<file path="src/rtl/lutram_mp.sv">
// Multi-read-port distributed RAM with one write port and a self-clearing sweep after reset.
// Define LUTRAM_BYPASS_EN for write-first read/write collisions; read-first otherwise.
module lutram_mp #(
  parameter int unsigned      WIDTH = 2,
  parameter int unsigned      ABITS = 5,
  parameter int unsigned      NREAD = 4,
  parameter logic [WIDTH-1:0] INIT  = '0
) (
  input  logic                   clock_i,
  input  logic                   reset_ni,
  input  logic                   we_i,
  input  logic [ABITS-1:0]       waddr_i,
  input  logic [WIDTH-1:0]       wdata_i,
  output logic                   wready_o,
  output logic                   busy_o,
  input  logic [NREAD-1:0]       re_i,
  input  logic [NREAD*ABITS-1:0] raddr_i,
  output logic [NREAD*WIDTH-1:0] rdata_o
);

  localparam int unsigned DEPTH = 1 << ABITS;

  typedef enum logic [0:0] {StClear, StReady} state_e;

  state_e                 state_q, state_d;
  // One extra bit so the terminal compare can never alias a wrapped value.
  logic [ABITS:0]         cnt_q, cnt_d;
  logic                   last_entry;
  logic [NREAD*WIDTH-1:0] rdata_q, rdata_d;

  logic [WIDTH-1:0]       mem [DEPTH];
  logic                   mem_we;
  logic [ABITS-1:0]       mem_waddr;
  logic [WIDTH-1:0]       mem_wdata;
  logic                   wr_acc;

  assign last_entry = (cnt_q == (ABITS+1)'(DEPTH - 1));
  assign busy_o     = (state_q == StClear);
  assign wready_o   = (state_q == StReady);
  assign wr_acc     = we_i && wready_o;
  assign rdata_o    = rdata_q;

  always_comb begin
    state_d = state_q;
    cnt_d   = cnt_q;
    case (state_q)
      StClear: begin
        cnt_d = cnt_q + (ABITS+1)'(1);
        if (last_entry) begin
          state_d = StReady;
        end
      end
      StReady: begin
        state_d = StReady;
      end
      default: begin
        state_d = StClear;
      end
    endcase
  end

  // The sweep owns the write port until it finishes; user writes wait on wready_o.
  always_comb begin
    mem_we    = 1'b0;
    mem_waddr = waddr_i;
    mem_wdata = wdata_i;
    if (state_q == StClear) begin
      mem_we    = 1'b1;
      mem_waddr = cnt_q[ABITS-1:0];
      mem_wdata = INIT;
    end else if (wr_acc) begin
      mem_we    = 1'b1;
    end
  end

  always_comb begin
    rdata_d = rdata_q;
    for (int k = 0; k < NREAD; k++) begin
      if (re_i[k]) begin
        if (state_q == StClear) begin
          rdata_d[k*WIDTH +: WIDTH] = INIT;
        end else begin
          rdata_d[k*WIDTH +: WIDTH] = mem[raddr_i[k*ABITS +: ABITS]];
`ifdef LUTRAM_BYPASS_EN
          if (wr_acc && (raddr_i[k*ABITS +: ABITS] == waddr_i)) begin
            rdata_d[k*WIDTH +: WIDTH] = wdata_i;
          end
`endif
        end
      end
    end
  end

  always_ff @(posedge clock_i or negedge reset_ni) begin
    if (!reset_ni) begin
      state_q <= StClear;
      cnt_q   <= '0;
      rdata_q <= '0;
    end else begin
      state_q <= state_d;
      cnt_q   <= cnt_d;
      rdata_q <= rdata_d;
    end
  end

  // Storage is deliberately unreset so it maps onto distributed RAM.
  always_ff @(posedge clock_i) begin
    if (mem_we) begin
      mem[mem_waddr] <= mem_wdata;
    end
  end

endmodule

</file>
<file path="config.mk">
export PLATFORM = asap7
export DESIGN_NAME = lutram_mp
export DESIGN_NICKNAME = d
export VERILOG_FILES = /design/src/rtl/lutram_mp.sv
export SDC_FILE = /design/constraint.sdc
export NUM_CORES = 1
export LEC_CHECK = 0
export BUFFER_PORTS_ARGS = -buffer_cell BUFx2_ASAP7_75t_R
export CAP_MARGIN = 20
export CORE_MARGIN = 1.5
export CORE_UTILIZATION = 66
export CORNER = BC
export DETAILED_ROUTE_END_ITERATION = 10
export PLACE_DENSITY = 0.88
export SETUP_SLACK_MARGIN = 20.0
export SYNTH_ARGS = -nofsm -noshare
export SYNTH_HDL_FRONTEND = slang
export SYNTH_SLANG_ARGS = --single-unit
</file>
<file path="constraint.sdc">
# times in ps, capacitances in fF
create_clock -name clock_i -period 410 [get_ports clock_i]
set_clock_uncertainty 5 [all_clocks]
set_input_delay 20.5 -clock clock_i [delete_from_list [all_inputs] [get_ports clock_i]]
set_output_delay 20.5 -clock clock_i [all_outputs]
set_load 2 [all_outputs]
</file>
<file path="asap7_excerpts/config.mk">
# Some lines of asap7/config.mk
# A value set with ?= is a default, which the design's own settings replace.
export DONT_USE_CELLS          = *x1p*_ASAP7* *xp*_ASAP7*
export DONT_USE_CELLS          += SDF* ICG*
export MIN_ROUTING_LAYER       ?= M2
export MIN_CLK_ROUTING_LAYER   ?= M4
export MAX_ROUTING_LAYER       ?= M7
</file>
<file path="asap7_excerpts/tech.lef">
# Some lines of asap7/lef/asap7_tech_1x_201209.lef
LAYER M2
  TYPE ROUTING ;
  DIRECTION HORIZONTAL ;
  WIDTH 0.018 ;
  PITCH 0.045 0.036 ;
END M2
LAYER M3
  TYPE ROUTING ;
  DIRECTION VERTICAL ;
  PITCH 0.036 ;
  WIDTH 0.018 ;
END M3
LAYER M4
  TYPE ROUTING ;
  DIRECTION HORIZONTAL ;
  PITCH 0.048 ;
  WIDTH 0.024 ;
END M4
LAYER M5
  TYPE ROUTING ;
  DIRECTION VERTICAL ;
  PITCH 0.048 ;
  WIDTH 0.024 ;
END M5
LAYER M6
  TYPE ROUTING ;
  DIRECTION HORIZONTAL ;
  PITCH 0.064 ;
  WIDTH 0.032 ;
END M6
LAYER M7
  TYPE ROUTING ;
  DIRECTION VERTICAL ;
  PITCH 0.064 ;
  WIDTH 0.032 ;
  TYPE ROUTING ;
  DIRECTION VERTICAL ;
END M7
# Some lines of asap7/lef/asap7sc7p5t_28_R_1x_220121a.lef
SITE asap7sc7p5t
  CLASS CORE ;
  SIZE 0.054 BY 0.270 ;
END asap7sc7p5t
</file>
<file path="asap7_excerpts/setRC.tcl">
# Some lines of asap7/setRC.tcl
# Resistance in kohm and capacitance in fF, per um of wire. Final timing uses extracted values instead.
set_layer_rc -layer M2 -resistance 4.62311E-02 -capacitance 1.84542E-01
set_layer_rc -layer M3 -resistance 3.63251E-02 -capacitance 1.53955E-01
set_layer_rc -layer M4 -resistance 2.03083E-02 -capacitance 1.89434E-01
set_layer_rc -layer M5 -resistance 1.93005E-02 -capacitance 1.71593E-01
set_layer_rc -layer M6 -resistance 1.18619E-02 -capacitance 1.76146E-01
set_layer_rc -layer M7 -resistance 1.25311E-02 -capacitance 1.47030E-01
set_wire_rc -signal -resistance 3.23151E-02 -capacitance 1.73323E-01
set_wire_rc -clock -resistance 5.13971E-02 -capacitance 1.44549E-01
</file>
<file path="asap7_excerpts/cells.lib">
/* Excerpt of the cell library that the flow read, with its values unchanged. It holds, for a
   selection of cell families, the type with the most total area after synthesis (run 1). Some cells
   of the worst setup path after layout (run 1) are included. Some of that path's arcs have their
   delay table, in full. Further tables are examples, with their first few index points only. Units
   and nominal conditions, the same in each file, are given once. Other cells, attributes and tables
   are omitted. */
/* asap7/lib/NLDM/asap7sc7p5t_AO_RVT_FF_nldm_211120.lib.gz */
library (asap7sc7p5t_AO_RVT_FF_nldm_211120) {
  delay_model : table_lookup;
  capacitive_load_unit (1,ff);
  leakage_power_unit : "1pW";
  time_unit : "1ps";
  voltage_unit : "1V";
  input_threshold_pct_fall : 50;
  input_threshold_pct_rise : 50;
  nom_temperature : 0;
  nom_voltage : 0.77;
  output_threshold_pct_fall : 50;
  output_threshold_pct_rise : 50;
  slew_lower_threshold_pct_fall : 10;
  slew_lower_threshold_pct_rise : 10;
  slew_upper_threshold_pct_fall : 90;
  slew_upper_threshold_pct_rise : 90;
  operating_conditions (PVT_0P77V_0C) {
    process : 1;
    temperature : 0;
    voltage : 0.77;
  }
  cell (AO21x1_ASAP7_75t_R) {
    area : 0.08748;
    leakage_power () {
      value : 82.0151;
    }
    pin (Y) {
      direction : output;
      function : "(A1 * A2) + (B)";
    }
    pin (A1) {
      direction : input;
      capacitance : 0.620008;
    }
    pin (A2) {
      direction : input;
      capacitance : 0.634173;
    }
    pin (B) {
      direction : input;
      capacitance : 0.634463;
    }
  }
}
/* asap7/lib/NLDM/asap7sc7p5t_OA_RVT_FF_nldm_211120.lib.gz */
library (asap7sc7p5t_OA_RVT_FF_nldm_211120) {
  power_lut_template (power_template_7x7_x1) {
    variable_1 : input_transition_time;
    variable_2 : total_output_net_capacitance;
  }
  cell (OA211x2_ASAP7_75t_R) {
    area : 0.11664;
    leakage_power () {
      value : 109.87;
    }
    pin (Y) {
      direction : output;
      function : "(A1 * B * C) + (A2 * B * C)";
      internal_power () {
        related_pin : "C";
        when : "(!A1 * A2 * B)";
        rise_power (power_template_7x7_x1) {
          index_1 ("5, 10, 20");
          index_2 ("1.44, 2.88, 5.76");
          values ( \
            "0.241871, 0.248194, 0.257926", \
            "0.239628, 0.245737, 0.255553", \
            "0.236844, 0.242005, 0.245015" \
          );
        }
      }
    }
    pin (A1) {
      direction : input;
      capacitance : 0.541166;
    }
    pin (A2) {
      direction : input;
      capacitance : 0.570419;
    }
    pin (B) {
      direction : input;
      capacitance : 0.437017;
    }
    pin (C) {
      direction : input;
      capacitance : 0.447261;
    }
  }
}
/* asap7/lib/NLDM/asap7sc7p5t_SIMPLE_RVT_FF_nldm_211120.lib.gz */
library (asap7sc7p5t_SIMPLE_RVT_FF_nldm_250407) {
  lu_table_template (delay_template_7x7) {
    variable_1 : input_net_transition;
    variable_2 : total_output_net_capacitance;
  }
  cell (AND3x1_ASAP7_75t_R) {
    area : 0.08748;
    pin (Y) {
      direction : output;
      function : "(A * B * C)";
      timing () {
        related_pin : "B";
        timing_sense : positive_unate;
        timing_type : combinational;
        cell_rise (delay_template_7x7) {
          index_1 ("5, 10, 20, 40, 80, 160, 320");
          index_2 ("0.72, 1.44, 2.88, 5.76, 11.52, 23.04, 46.08");
          values ( \
            "16.7725, 19.377, 23.8259, 31.8249, 47.072, 77.2787, 137.556", \
            "17.7186, 20.3156, 24.7689, 32.771, 48.0234, 78.2219, 138.515", \
            "19.5793, 22.1907, 26.653, 34.652, 49.9277, 80.1295, 140.418", \
            "22.2795, 24.9614, 29.5257, 37.6974, 53.023, 83.2383, 143.532", \
            "26.2325, 28.9676, 33.5729, 41.7565, 57.2065, 87.5833, 147.897", \
            "31.7725, 34.6854, 39.4779, 47.7063, 63.1082, 93.4879, 153.993", \
            "39.2848, 42.629, 47.7858, 56.3258, 71.9671, 102.407, 162.912" \
          );
        }
      }
    }
    pin (A) {
      direction : input;
      capacitance : 0.653322;
    }
    pin (B) {
      direction : input;
      capacitance : 0.612447;
    }
    pin (C) {
      direction : input;
      capacitance : 0.645417;
    }
  }
  cell (NAND2x1_ASAP7_75t_R) {
    area : 0.08748;
    cell_leakage_power : 73.0228;
    leakage_power () {
      value : 73.0228;
    }
    pin (Y) {
      direction : output;
      function : "(!A) + (!B)";
      timing () {
        related_pin : "B";
        timing_sense : negative_unate;
        timing_type : combinational;
        cell_rise (delay_template_7x7) {
          index_1 ("5, 10, 20, 40, 80, 160, 320");
          index_2 ("0.72, 1.44, 2.88, 5.76, 11.52, 23.04, 46.08");
          values ( \
            "6.22961, 8.31209, 12.2772, 19.9626, 35.14, 65.3641, 125.764", \
            "7.80387, 9.91639, 13.8902, 21.6295, 36.8554, 67.1283, 127.512", \
            "10.0462, 12.84, 17.2648, 25.0184, 40.2995, 70.6058, 131.058", \
            "13.3297, 16.99, 22.7989, 31.8865, 47.2529, 77.6117, 138.115", \
            "18.2496, 23.0692, 30.6842, 42.7136, 61.0688, 91.7357, 152.261", \
            "25.8527, 32.0535, 42.1948, 58.0262, 82.2779, 119.461, 180.477", \
            "38.1517, 46.3585, 59.5284, 80.5217, 112.785, 161.697, 236.168" \
          );
        }
      }
    }
    pin (A) {
      direction : input;
      capacitance : 1.07898;
    }
    pin (B) {
      direction : input;
      capacitance : 1.08055;
    }
  }
}
/* asap7/lib/NLDM/asap7sc7p5t_SEQ_RVT_FF_nldm_220123.lib */
library (asap7sc7p5t_SEQ_RVT_FF_nldm_220123) {
  lu_table_template (delay_template_7x7) {
    variable_1 : input_net_transition;
    variable_2 : total_output_net_capacitance;
  }
  power_lut_template (passive_power_template_7x1) {
    variable_1 : input_transition_time;
  }
  cell (DFFASRHQNx1_ASAP7_75t_R) {
    area : 0.37908;
    pin (QN) {
      direction : output;
      function : "IQN";
      timing () {
        related_pin : "CLK";
        timing_sense : non_unate;
        timing_type : rising_edge;
        cell_rise (delay_template_7x7) {
          index_1 ("5, 10, 20, 40, 80, 160, 320");
          index_2 ("0.72, 1.44, 2.88, 5.76, 11.52, 23.04, 46.08");
          values ( \
            "36.9439, 40.4758, 46.3054, 55.9834, 72.4464, 103.23, 163.707", \
            "38.459, 42.001, 47.8334, 57.5094, 74.0094, 104.727, 165.441", \
            "41.1668, 44.7092, 50.5411, 60.2201, 76.7139, 107.432, 168.159", \
            "45.1073, 48.6359, 54.4694, 64.1477, 80.6348, 111.372, 172.001", \
            "50.24, 53.786, 59.6159, 69.2883, 85.7843, 116.456, 177.253", \
            "56.9003, 60.432, 66.263, 75.9417, 92.3965, 123.158, 183.723", \
            "64.9872, 68.507, 74.3301, 83.9773, 100.474, 131.281, 191.669" \
          );
        }
      }
    }
    pin (CLK) {
      direction : input;
      capacitance : 0.503152;
    }
    pin (D) {
      direction : input;
      capacitance : 0.623429;
    }
    pin (RESETN) {
      direction : input;
      capacitance : 0.802909;
    }
    pin (SETN) {
      direction : input;
      capacitance : 1.16446;
    }
    ff (IQN,IQNN) {
      clear : "!SETN";
      clocked_on : "CLK";
      next_state : "!D";
      preset : "!RESETN";
    }
  }
  cell (DFFHQNx1_ASAP7_75t_R) {
    area : 0.2916;
    leakage_power () {
      value : 150.698;
    }
    pin (QN) {
      direction : output;
      function : "IQN";
    }
    pin (CLK) {
      direction : input;
      capacitance : 0.52201;
      internal_power () {
        when : "(!D * !QN)";
        fall_power (passive_power_template_7x1) {
          index_1 ("5, 10");
          values ( \
            "0.729938, 0.724046" \
          );
        }
      }
    }
    pin (D) {
      direction : input;
      capacitance : 0.62135;
    }
    ff (IQN,IQNN) {
      clocked_on : "CLK";
      next_state : "!D";
    }
  }
}
</file>
The excerpt's cells in the synthesized netlist (run 1).
Cells by type: DFFHQNx1 (number 64, area 18.662 µm²); OA211x2 (number 115, area 13.414 µm²); NAND2x1 (number 134, area 11.722 µm²); AO21x1 (number 81, area 7.086 µm²); DFFASRHQNx1 (number 15, area 5.686 µm²); AND3x1 (number 30, area 2.624 µm²); other types (26) (number 384, area 33.855 µm²); all cells (number 823, area 93.050 µm²).

Worst setup path after layout (run 1), arc by arc. Extracted parasitics: loads include the wires, and delays are computed at the effective capacitance, not at the whole load.

Kind: reg2reg. Launch clock arrival: 49.0 ps.

Arcs: DFFASRHQNx1 (timing arc CLK -> QN, edges rise -> rise, input wire delay 0.0 ps, slew at the input 20.0 ps, fanout 16, load 15.00 fF, arc delay 85.3 ps, arrival at the output 134.3 ps); INVx2 (timing arc A -> Y, edges rise -> fall, input wire delay 0.3 ps, slew at the input 100.2 ps, fanout 23, load 17.86 fF, arc delay 47.0 ps, arrival at the output 181.6 ps); NAND2x1 (timing arc A -> Y, edges fall -> rise, input wire delay 1.9 ps, slew at the input 70.1 ps, fanout 4, load 3.40 fF, arc delay 33.3 ps, arrival at the output 216.8 ps); AND3x1 (timing arc B -> Y, edges rise -> rise, input wire delay 0.1 ps, slew at the input 38.7 ps, fanout 14, load 13.21 fF, arc delay 56.6 ps, arrival at the output 273.4 ps); NAND2x1 (timing arc B -> Y, edges rise -> fall, input wire delay 1.3 ps, slew at the input 85.4 ps, fanout 3, load 2.72 fF, arc delay 21.0 ps, arrival at the output 295.7 ps); NAND2x1 (timing arc B -> Y, edges fall -> rise, input wire delay 0.1 ps, slew at the input 29.9 ps, fanout 1, load 0.86 fF, arc delay 12.3 ps, arrival at the output 308.1 ps); OA21x2 (timing arc B -> Y, edges rise -> rise, input wire delay 0.1 ps, slew at the input 18.4 ps, fanout 1, load 0.67 fF, arc delay 17.3 ps, arrival at the output 325.5 ps).

Arrival: 325.5 ps. Data required time: 445.8 ps. Slack: 120.3 ps.

==> results of run 1 <==
-- worst max-delay path by stage --
stage	slack [ps]	cells past startpoint	from	end
after global placement	130	6	wready_o	mem[4][1]
after floorplan	190	8	wready_o	mem[17][0]
final	120	6	wready_o	mem[4][1]
after global routing	108	6	wready_o	mem[4][1]
after CTS	123	6	wready_o	mem[4][1]
after detailed placement	124	6	wready_o	mem[4][1]
-- worst min-delay path: stages --
cell and delay (ps):
BUFx2 13, OR3x1 18, AO32x1 18
-- routing by layer --
layer | share of wire | up-vias | track usage | wire (um)
M5 | 0.022 | 6 | 0.0238 | 48
M4 | 0.14 | 62 | 0.0267 | 295
M3 | 0.50 | 684 | 0.244 | 1090
M6 | 0.0014 | 0 | 0 | 3
M1 | - | 2863 | - | -
M2 | 0.34 | 4049 | 0.261 | 737
M7 | 0 | - | 0 | 0
-- layout make-up --
type | count | share of cell area
multi-input combinational | 593 | 0.611
sequential | 79 | 0.254
timing repair buffer | 56 | 0.0429
inverter | 80 | 0.0390
tap | 86 | 0.0262
clock buffer | 11 | 0.0128
clock inverter | 5 | 0.00715
tie | 15 | 0.00685
-- kinds of logic after synthesis --
| kind of cell | Yosys count | synth area share |
|---|---|---|
| simple gates | 312 | 0.299 |
| flops | 79 | 0.262 |
| compound gates | 277 | 0.323 |
| buf+inv | 150 | 0.109 |
| xor+xnor | 4 | 0.00689 |
| other cells | 1 | 0.000470 |
-- power groups by stage --
stage,combinational (W),sequential (W),clock (W)
after CTS,0.000245,0.000357,0.000195
after floorplan,0.000231,0.000350,0
after global routing,0.000257,0.000359,0.000204
final,0.000249,0.000358,0.000197
after global placement,0.000238,0.000366,0
after detailed placement,0.000243,0.000367,0
-- cell usage in the layout, fill, tap and decap left out --
cell,synthesis,final
AND2x2,29,29
AND2x4,4,4
AND3x1,30,30
AO21x1,81,81
AO22x1,2,2
AO32x1,8,8
AOI211x1,11,11
AOI22x1,1,1
BUFx12,0,1
BUFx2,46,55
BUFx3,10,2
BUFx4,0,9
CKINVDCx5p33,0,1
DFFASRHQNx1,15,15
DFFHQNx1,64,64
INVx1,73,73
INVx2,3,3
INVx3,3,4
INVx4,0,1
INVx5,0,2
INVx8,1,1
NAND2x1,134,134
NOR2x1,43,43
OA211x2,115,115
OA21x2,46,46
OA22x2,1,1
OAI21x1,10,10
OAI22x1,2,2
OR2x2,11,11
OR3x1,46,46
OR4x1,11,11
OR5x1,4,4
TIEHIx1,1,15
XNOR2x2,4,4
-- timing repair --
item,CTS,global route
endpoints found under the hold margin,23,0
hold buffers,11,0
resized for setup,0,0
-- sequential cells by signal (all words and copies together), names as in the netlist --
name and count:
rdata_o 8, mem 64, cnt_q 6, wready_o 1
-- per-stage QoR --
stage	utilization	area (sq um)	hold WS, ps	setup WS (ps)	instances
4_1_cts	0.698	95.8	2.20	123	925
2_1_floorplan	-	93.7	-1.40	190	837
5_1_grt	0.698	95.8	1.76	108	925
3_3_place_gp	0.678	93.1	20.6	130	898
6_report	0.698	95.8	1.81	120	925
3_5_place_dp	0.678	93.1	21.1	124	898
==> out/metrics.yaml, run 1 <==
synth_top_area_frac: 0.201
setup_tns_ps: 0
num_rows: 43
ys_warn_count: 1
rsz0062_at_grt: "false"
pwr-share-clk: 0.245
postRouteAntennaNets: 0
die_h_um: 14.9
holdPathStages: 3
via_per_inst: 8.29
drive_above_1_share: 0.344
finalHoldViolations: 0
p_leak_nw: 61.3
syn_avg_cell_area_sq_um: 0.113
tightest_slew_ps: 190
firstDrtPassIters: 4
critPathLaunchType: "flop"
grt_max_degree: 56
fin_crit_ps: 290
netlist_area_sq_um: 93.1
grt_pass1_wl_um: 3350
ys_types: 32
arrival_ps: 326
p_int_w: 0.000526
clock_sinks: 79
synth_common_cells: "134 x NAND2x1, 115 x OA211x2, 81 x AO21x1, 73 x INVx1, 64 x DFFHQNx1"
multi_input_area_sq_um: 58.5
holdCritStartpoint: "raddr_i[19]"
start_util: 0.678
yosysSeqAreaShare: 0.262
fp.coreArea_sq_um: 137
clock_path_buffers: 2
drt-total-wl_um: 2180
timing.critical_path.slowest_cell_delay_ps: 85
synth_top_flop_cell: "DFFHQNx1"
track_usage: 0.115
crit_family: "simple AND/OR/NAND/NOR gates"
status: "finished, final reports clean"
crit_fanout: 23
fin_nets: 868
cts_setup_buffers: 0
cp_num_buf_inv: 1
critPathCaptureType: "flop"
power_per_cell_area_nw_per_um2: 8390
dieWidth_um: 14.9
p_sw_frac: 0.345
drv_slew: 0
cp_common_cell: "NAND2x1"
cts_tree: "built"
crit_slowest_cell: "DFFASRHQNx1"
path_clk_slew_ps: 21
period_share: 0.707
yosys.area.top_type: "DFFHQNx1"
min_to: "rdata_o[7]"
h-tree-depth: 3
gp_congestion: 0.627
synth_most_common_cell: "NAND2x1"
finalSetupViolCount: 0
r2r_end: "mem[4][1]"
vias: 7664
pin_count: 44
synth-seq-cells: 79
combPwrFrac: 0.310
r2r_start: "wready_o"
cts-root-buf: "BUFx4"
grt_pass1_vias: 6663
drt_iter0_markers: 309
fmax_mhz: 3450
drv_cap: 0
worstSetupPathType: "reg2reg"
wl_per_cell_um: 2.35
crit_chain: "INVx2 > NAND2x1 > AND3x1 > NAND2x1 > NAND2x1 > OA21x2"
fp.dieArea_sq_um: 221
io_buffers: 43
p_total_w: 0.000804
globalRouteOverflowTotal: 0
areaGrowthSynthToFinish_pct: 2.93
rr_worst_depth: 6
crit_required_ps: 446
regArea_sq_um: 24.3
route.detailed.drc: 0
fill_cells: 705
switching_power_w: 0.000277
diodes: 0
synthCells: 823
hpwl_um: 1710
power_frac_seq: 0.446
async_reset_ff_frac: 0.190
clk_latency_ps: 49
cts_made_buffers: 9
slew_headroom: 0.407
synth_area_leaders: "DFFHQNx1 20%, OA211x2 14%, NAND2x1 13%"
peakVddDrop_mv: 3.43
hold_path.class: "in2reg"
ff2ff_setup_slack_ps: 120
No activity file was read; power rests on OpenSTA's default activity.
==> run 2, diff against run 1 <==
--- a/config.mk
+++ b/config.mk
@@ -8,10 +8,10 @@
 export BUFFER_PORTS_ARGS = -buffer_cell BUFx2_ASAP7_75t_R
 export CAP_MARGIN = 20
 export CORE_MARGIN = 1.5
-export CORE_UTILIZATION = 66
+export CORE_UTILIZATION = 62
 export CORNER = BC
 export DETAILED_ROUTE_END_ITERATION = 10
-export PLACE_DENSITY = 0.88
+export PLACE_DENSITY = 0.84
 export SETUP_SLACK_MARGIN = 20.0
 export SYNTH_ARGS = -nofsm -noshare
 export SYNTH_HDL_FRONTEND = slang
==> constraint.sdc (replaced) <==
# times in ps, capacitances in fF
create_clock -name clock_i -period 290 [get_ports clock_i]
set_clock_uncertainty 5 [all_clocks]
set_input_delay 14.5 -clock clock_i [delete_from_list [all_inputs] [get_ports clock_i]]
set_output_delay 14.5 -clock clock_i [all_outputs]
set_load 2 [all_outputs]
==> run 2 against run 1 <==
Wire length shrank 0.18%. Register-to-register slack got worse by 86 ps. Via count down 2.3%. Critical path depth stayed put. Sequential power grew 41%. Largest power group unchanged.
==> out/metrics.yaml, run 2 (synthesis gave the netlist of run 1 again) <==
r2r_start: "wready_o"
drt_iter0_markers: 254
power_per_cell_area_nw_per_um2: 12100
cts_setup_buffers: 0
timing.critical_path.slowest_cell_delay_ps: 66
path_clk_slew_ps: 21
fmax_mhz: 3910
peakVddDrop_mv: 4.79
die_h_um: 15.3
layout_commonest_cell: "NAND2x1"
rr_worst_depth: 6
min_to: "rdata_o[6]"
regArea_sq_um: 24.3
via_per_inst: 7.97
areaGrowthSynthToFinish_pct: 4.42
finalHoldViolations: 0
diodes: 0
top_register: "mem"
holdPathStages: 5
clk_latency_ps: 50
holdWs_ps: 1.11
multi_input_area_sq_um: 58.5
crit_required_ps: 326
clock_path_buffers: 2
fill_cells: 755
drv_slew: 0
postRouteAntennaNets: 0
grt_max_degree: 38
finalSetupViolCount: 0
setup_tns_ps: 0
dieWidth_um: 15.3
period_share: 0.882
start_util: 0.642
gp_congestion: 0.614
h-tree-depth: 3
globalRouteOverflowTotal: 0
num_rows: 44
status: "finished, final reports clean"
fp.dieArea_sq_um: 233
critPathLaunchType: "flop"
io_buffers: 43
crit_chain: "INVx2 > NAND2x1 > AND3x1 > NAND2x1 > NAND2x1 > OA21x2"
cp_common_cell: "NAND2x1"
hpwl_um: 1720
cts_resized: 0
drive_above_1_share: 0.354
cts_made_buffers: 9
grt_pass1_vias: 6709
slew_headroom: 0.671
tightest_slew_ps: 105
fin_crit_ps: 256
route.detailed.drc: 0
fp.coreArea_sq_um: 145
crit_slowest_cell: "DFFASRHQNx1"
final_cell_mix: "134 x NAND2x1, 115 x OA211x2, 81 x AO21x1"
critPathCaptureType: "flop"
cts_tree: "built"
cts-root-buf: "BUFx4"
vias: 7484
grt_pass1_wl_um: 3310
arrival_ps: 292
rsz0062_at_grt: "false"
ff2ff_setup_slack_ps: 34
drv_cap: 0
pin_count: 44
wl_per_cell_um: 2.32
drt-total-wl_um: 2170
fin_nets: 880
firstDrtPassIters: 4
p_leak_nw: 62.4
r2r_end: "mem[4][1]"
track_usage: 0.112
hold_path.class: "in2reg"
largest_reg_flops: 64
worstSetupPathType: "reg2reg"
holdCritStartpoint: "re_i[3]"
clock_sinks: 79
crit_fanout: 23
holdBufCountCts: 19
==> run 2: changes by cell type in the layout (fill, tap and decap cells not counted) <==
cell,change
BUFx2,+7
BUFx24,+1
INVx3,-1
BUFx6f,+2
BUFx4f,+1
BUFx3,+2
BUFx4,+1
BUFx12,-1
==> run 2: worst max path at each step <==
| stage | startpoint | end | slack (ps) | depth (start not counted) |
|---|---|---|---|---|
| floorplan | wready_o | mem[17][0] | 70 | 8 |
| global placement | wready_o | mem[4][1] | 40 | 6 |
| detailed placement | wready_o | mem[4][1] | 36 | 6 |
| CTS | wready_o | mem[4][1] | 38 | 6 |
| global route | wready_o | mem[4][1] | 28 | 6 |
| finish | wready_o | mem[4][1] | 34 | 6 |
==> run 2: layer usage <==
metal | GRT usage | vias to the layer above | wire [um]
M1 | - | 2887 | -
M2 | 0.254 | 3970 | 771
M3 | 0.228 | 565 | 1060
M4 | 0.0238 | 62 | 264
M5 | 0.0340 | 0 | 82
M6 | 0 | 0 | 0
M7 | 0 | - | 0
==> run 2: through the flow <==
stage	instance area (sq um)	total power [W]	setup slack (ps)	util	cells
after floorplan	93.7	0.000821	69.5	-	837
after global placement	93.6	0.000854	40.3	0.646	904
after detailed placement	93.6	0.000861	36.0	0.646	904
after CTS	97.2	0.00117	38.1	0.670	939
after global routing	97.2	0.00120	27.7	0.670	939
final	97.2	0.00117	34.3	0.670	939
==> run 2: area by class of cell <==
class,count,area share
Multi-Input combinational cell,593,0.602
Tie cell,15,0.00675
Timing Repair Buffer,68,0.0531
Sequential cell,79,0.251
Clock buffer,12,0.0162
Clock inverter,4,0.00630
Tap cell,88,0.0264
Inverter,80,0.0384
==> run 2: power by group <==
part	internal, W	leakage (nW)	switching (W)
Combinational	0.000182	48.8	0.000173
Clock	0.000147	1.63	0.000167
Sequential	0.000450	12.0	0.0000561
==> run 2: worst max-delay path: cells and delay by family, from the launching register on <==
kind,cells,cell delay [ps]
simple gates,4,118
flops,1,66
compound gates,1,17
buf+inv,1,38
==> run 3, diff against run 2 <==
--- a/config.mk
+++ b/config.mk
@@ -8,10 +8,10 @@
 export BUFFER_PORTS_ARGS = -buffer_cell BUFx2_ASAP7_75t_R
 export CAP_MARGIN = 20
 export CORE_MARGIN = 1.5
-export CORE_UTILIZATION = 62
+export CORE_UTILIZATION = 25
 export CORNER = BC
 export DETAILED_ROUTE_END_ITERATION = 10
-export PLACE_DENSITY = 0.84
+export PLACE_DENSITY = 0.43
 export SETUP_SLACK_MARGIN = 20.0
 export SYNTH_ARGS = -nofsm -noshare
 export SYNTH_HDL_FRONTEND = slang
==> run 3 against run 2 <==
Sequential power barely moved. Design area rose by 1.9%. Worst hold slack improved by 2.5 ps. Global-route usage fell by 4.9 points. Setup slack improved by 26 ps. Flip-flop and latch count did not move. Largest power group unchanged. Wire length rose by 23%. Final cell count rose by 6.0%. Combinational power rose by 1%. Maximum frequency rose by 11%. Sequential share of layout area fell by 0.46 points. Clock power rose by 7.3%.
==> out/metrics.yaml, run 3 (synthesis gave the netlist of run 1 again) <==
vias: 7460
min_to: "rdata_o[3]"
p_leak_nw: 62.6
fp.coreArea_sq_um: 370
num_rows: 71
pin_count: 44
clock_sinks: 79
fin_nets: 882
finalHoldViolations: 0
worstSetupPathType: "reg2reg"
arrival_ps: 267
rsz0062_at_grt: "false"
clock_path_buffers: 2
dieWidth_um: 22.3
power_per_cell_area_nw_per_um2: 12200
fin_crit_ps: 230
r2r_start: "wready_o"
io_buffers: 43
finalSetupViolCount: 0
hpwl_um: 2130
fill_cells: 1726
finalNonFillerCells: 995
holdPathStages: 3
cts_tree: "built"
route.detailed.drc: 0
globalRouteOverflowTotal: 0
fmax_mhz: 4350
diodes: 0
regArea_sq_um: 24.3
setup_ws_ps: 60.2
path_clk_slew_ps: 21
cts_made_buffers: 9
drt-total-wl_um: 2680
drive_above_1_share: 0.355
critPathLaunchType: "flop"
crit_fanout: 15
slew_headroom: 0.667
grt_pass1_wl_um: 3860
track_usage: 0.0629
dp_slack_ps: 57.7
grt_max_degree: 37
drv_slew: 0
critPathCaptureType: "flop"
setup_tns_ps: 0
crit_required_ps: 327
ff2ff_setup_slack_ps: 60
rr_worst_depth: 7
peakVddDrop_mv: 4.54
cts-root-buf: "BUFx4"
multi_input_area_sq_um: 58.5
areaGrowthSynthToFinish_pct: 6.38
dpl_cell_area_sq_um: 95.0
holdCritStartpoint: "raddr_i[9]"
firstDrtPassIters: 4
fp.dieArea_sq_um: 497
hold_path.class: "in2reg"
p_total_w: 0.00120
period_share: 0.793
start_util: 0.252
h-tree-depth: 3
drv_cap: 0
top_register: "mem"
design_area_sq_um: 99.0
layout_commonest_cell: "NAND2x1"
postRouteAntennaNets: 0
tightest_slew_ps: 107
final_cell_mix: "134 x NAND2x1, 115 x OA211x2, 81 x AO21x1"
post-place-cells: 957
wl_per_cell_um: 2.69
drt_iter0_markers: 248
r2r_end: "mem[4][1]"
gp_congestion: 0.571
via_per_inst: 7.50
clk_latency_ps: 51
grt_pass1_vias: 6373
status: "finished, final reports clean"
largest_reg_flops: 64
die_h_um: 22.3
## run 3: cell types whose count changed in the layout (fill, tap and decap cells not counted), sizes merged
cell,delta
BUF,+3
INV,-1
## run 3: layer usage
layer,vias up,global-route usage,wire [um]
M6,2,0,0
M4,32,0.0129,138
M5,2,0.0112,41
M7,-,0,0
M1,2891,-,-
M2,4250,0.161,1260
M3,283,0.120,1240
## run 3: worst max-delay path: stages (launching register included)
cell and delay, ps:
DFFASRHQNx1 48, BUFx3 27, NOR2x1 14, AO22x1 21
AND3x1 53, NAND2x1 21, NAND2x1 12, OA21x2 17
## run 3: worst max-delay path by stage
| stage | depth (start not counted) | slack (ps) | end | startpoint |
|---|---|---|---|---|
| 2_1_floorplan | 8 | 70 | mem[17][0] | wready_o |
| 3_3_place_gp | 7 | 58 | rdata_o[2] | raddr_i[5] |
| 3_5_place_dp | 7 | 58 | rdata_o[2] | raddr_i[5] |
| 6_report | 7 | 60 | mem[4][1] | wready_o |
| 5_1_grt | 6 | 51 | mem[4][1] | wready_o |
| 4_1_cts | 7 | 62 | mem[4][1] | wready_o |
## run 3: per-stage QoR
| stage | utilization | hold WS [ps] |
|---|---|---|
| 3_5_place_dp | 0.257 | 17.1 |
| 2_1_floorplan | - | -7.40 |
| 4_1_cts | 0.268 | 1.31 |
| 6_report | 0.268 | 3.56 |
| 3_3_place_gp | 0.257 | 16.1 |
| 5_1_grt | 0.268 | 0.197 |
## run 3: what timing repair did
item                                    in CTS  in global routing
endpoints found under the setup margin       0                  0
hold buffers                                22                  0
setup buffers                                0                  0
resized for setup                            0                  0
endpoints found under the hold margin       23                  0
## run 3: report_power, final
part,switching [W],total [W],internal (W)
Clock,0.000168,0.000337,0.000169
Sequential,0.0000581,0.000508,0.000450
Combinational,0.000177,0.000359,0.000182
Total,0.000403,0.00120,0.000801
## run 3: layout make-up
| class | count | share of cell area |
|---|---|---|
| clock inverter | 3 | 0.00545 |
| tie | 15 | 0.00663 |
| clock buffer | 13 | 0.0184 |
| inverter | 80 | 0.0377 |
| sequential | 79 | 0.246 |
| tap | 142 | 0.0418 |
| timing repair buffer | 70 | 0.0529 |
| multi-input combinational | 593 | 0.591 |
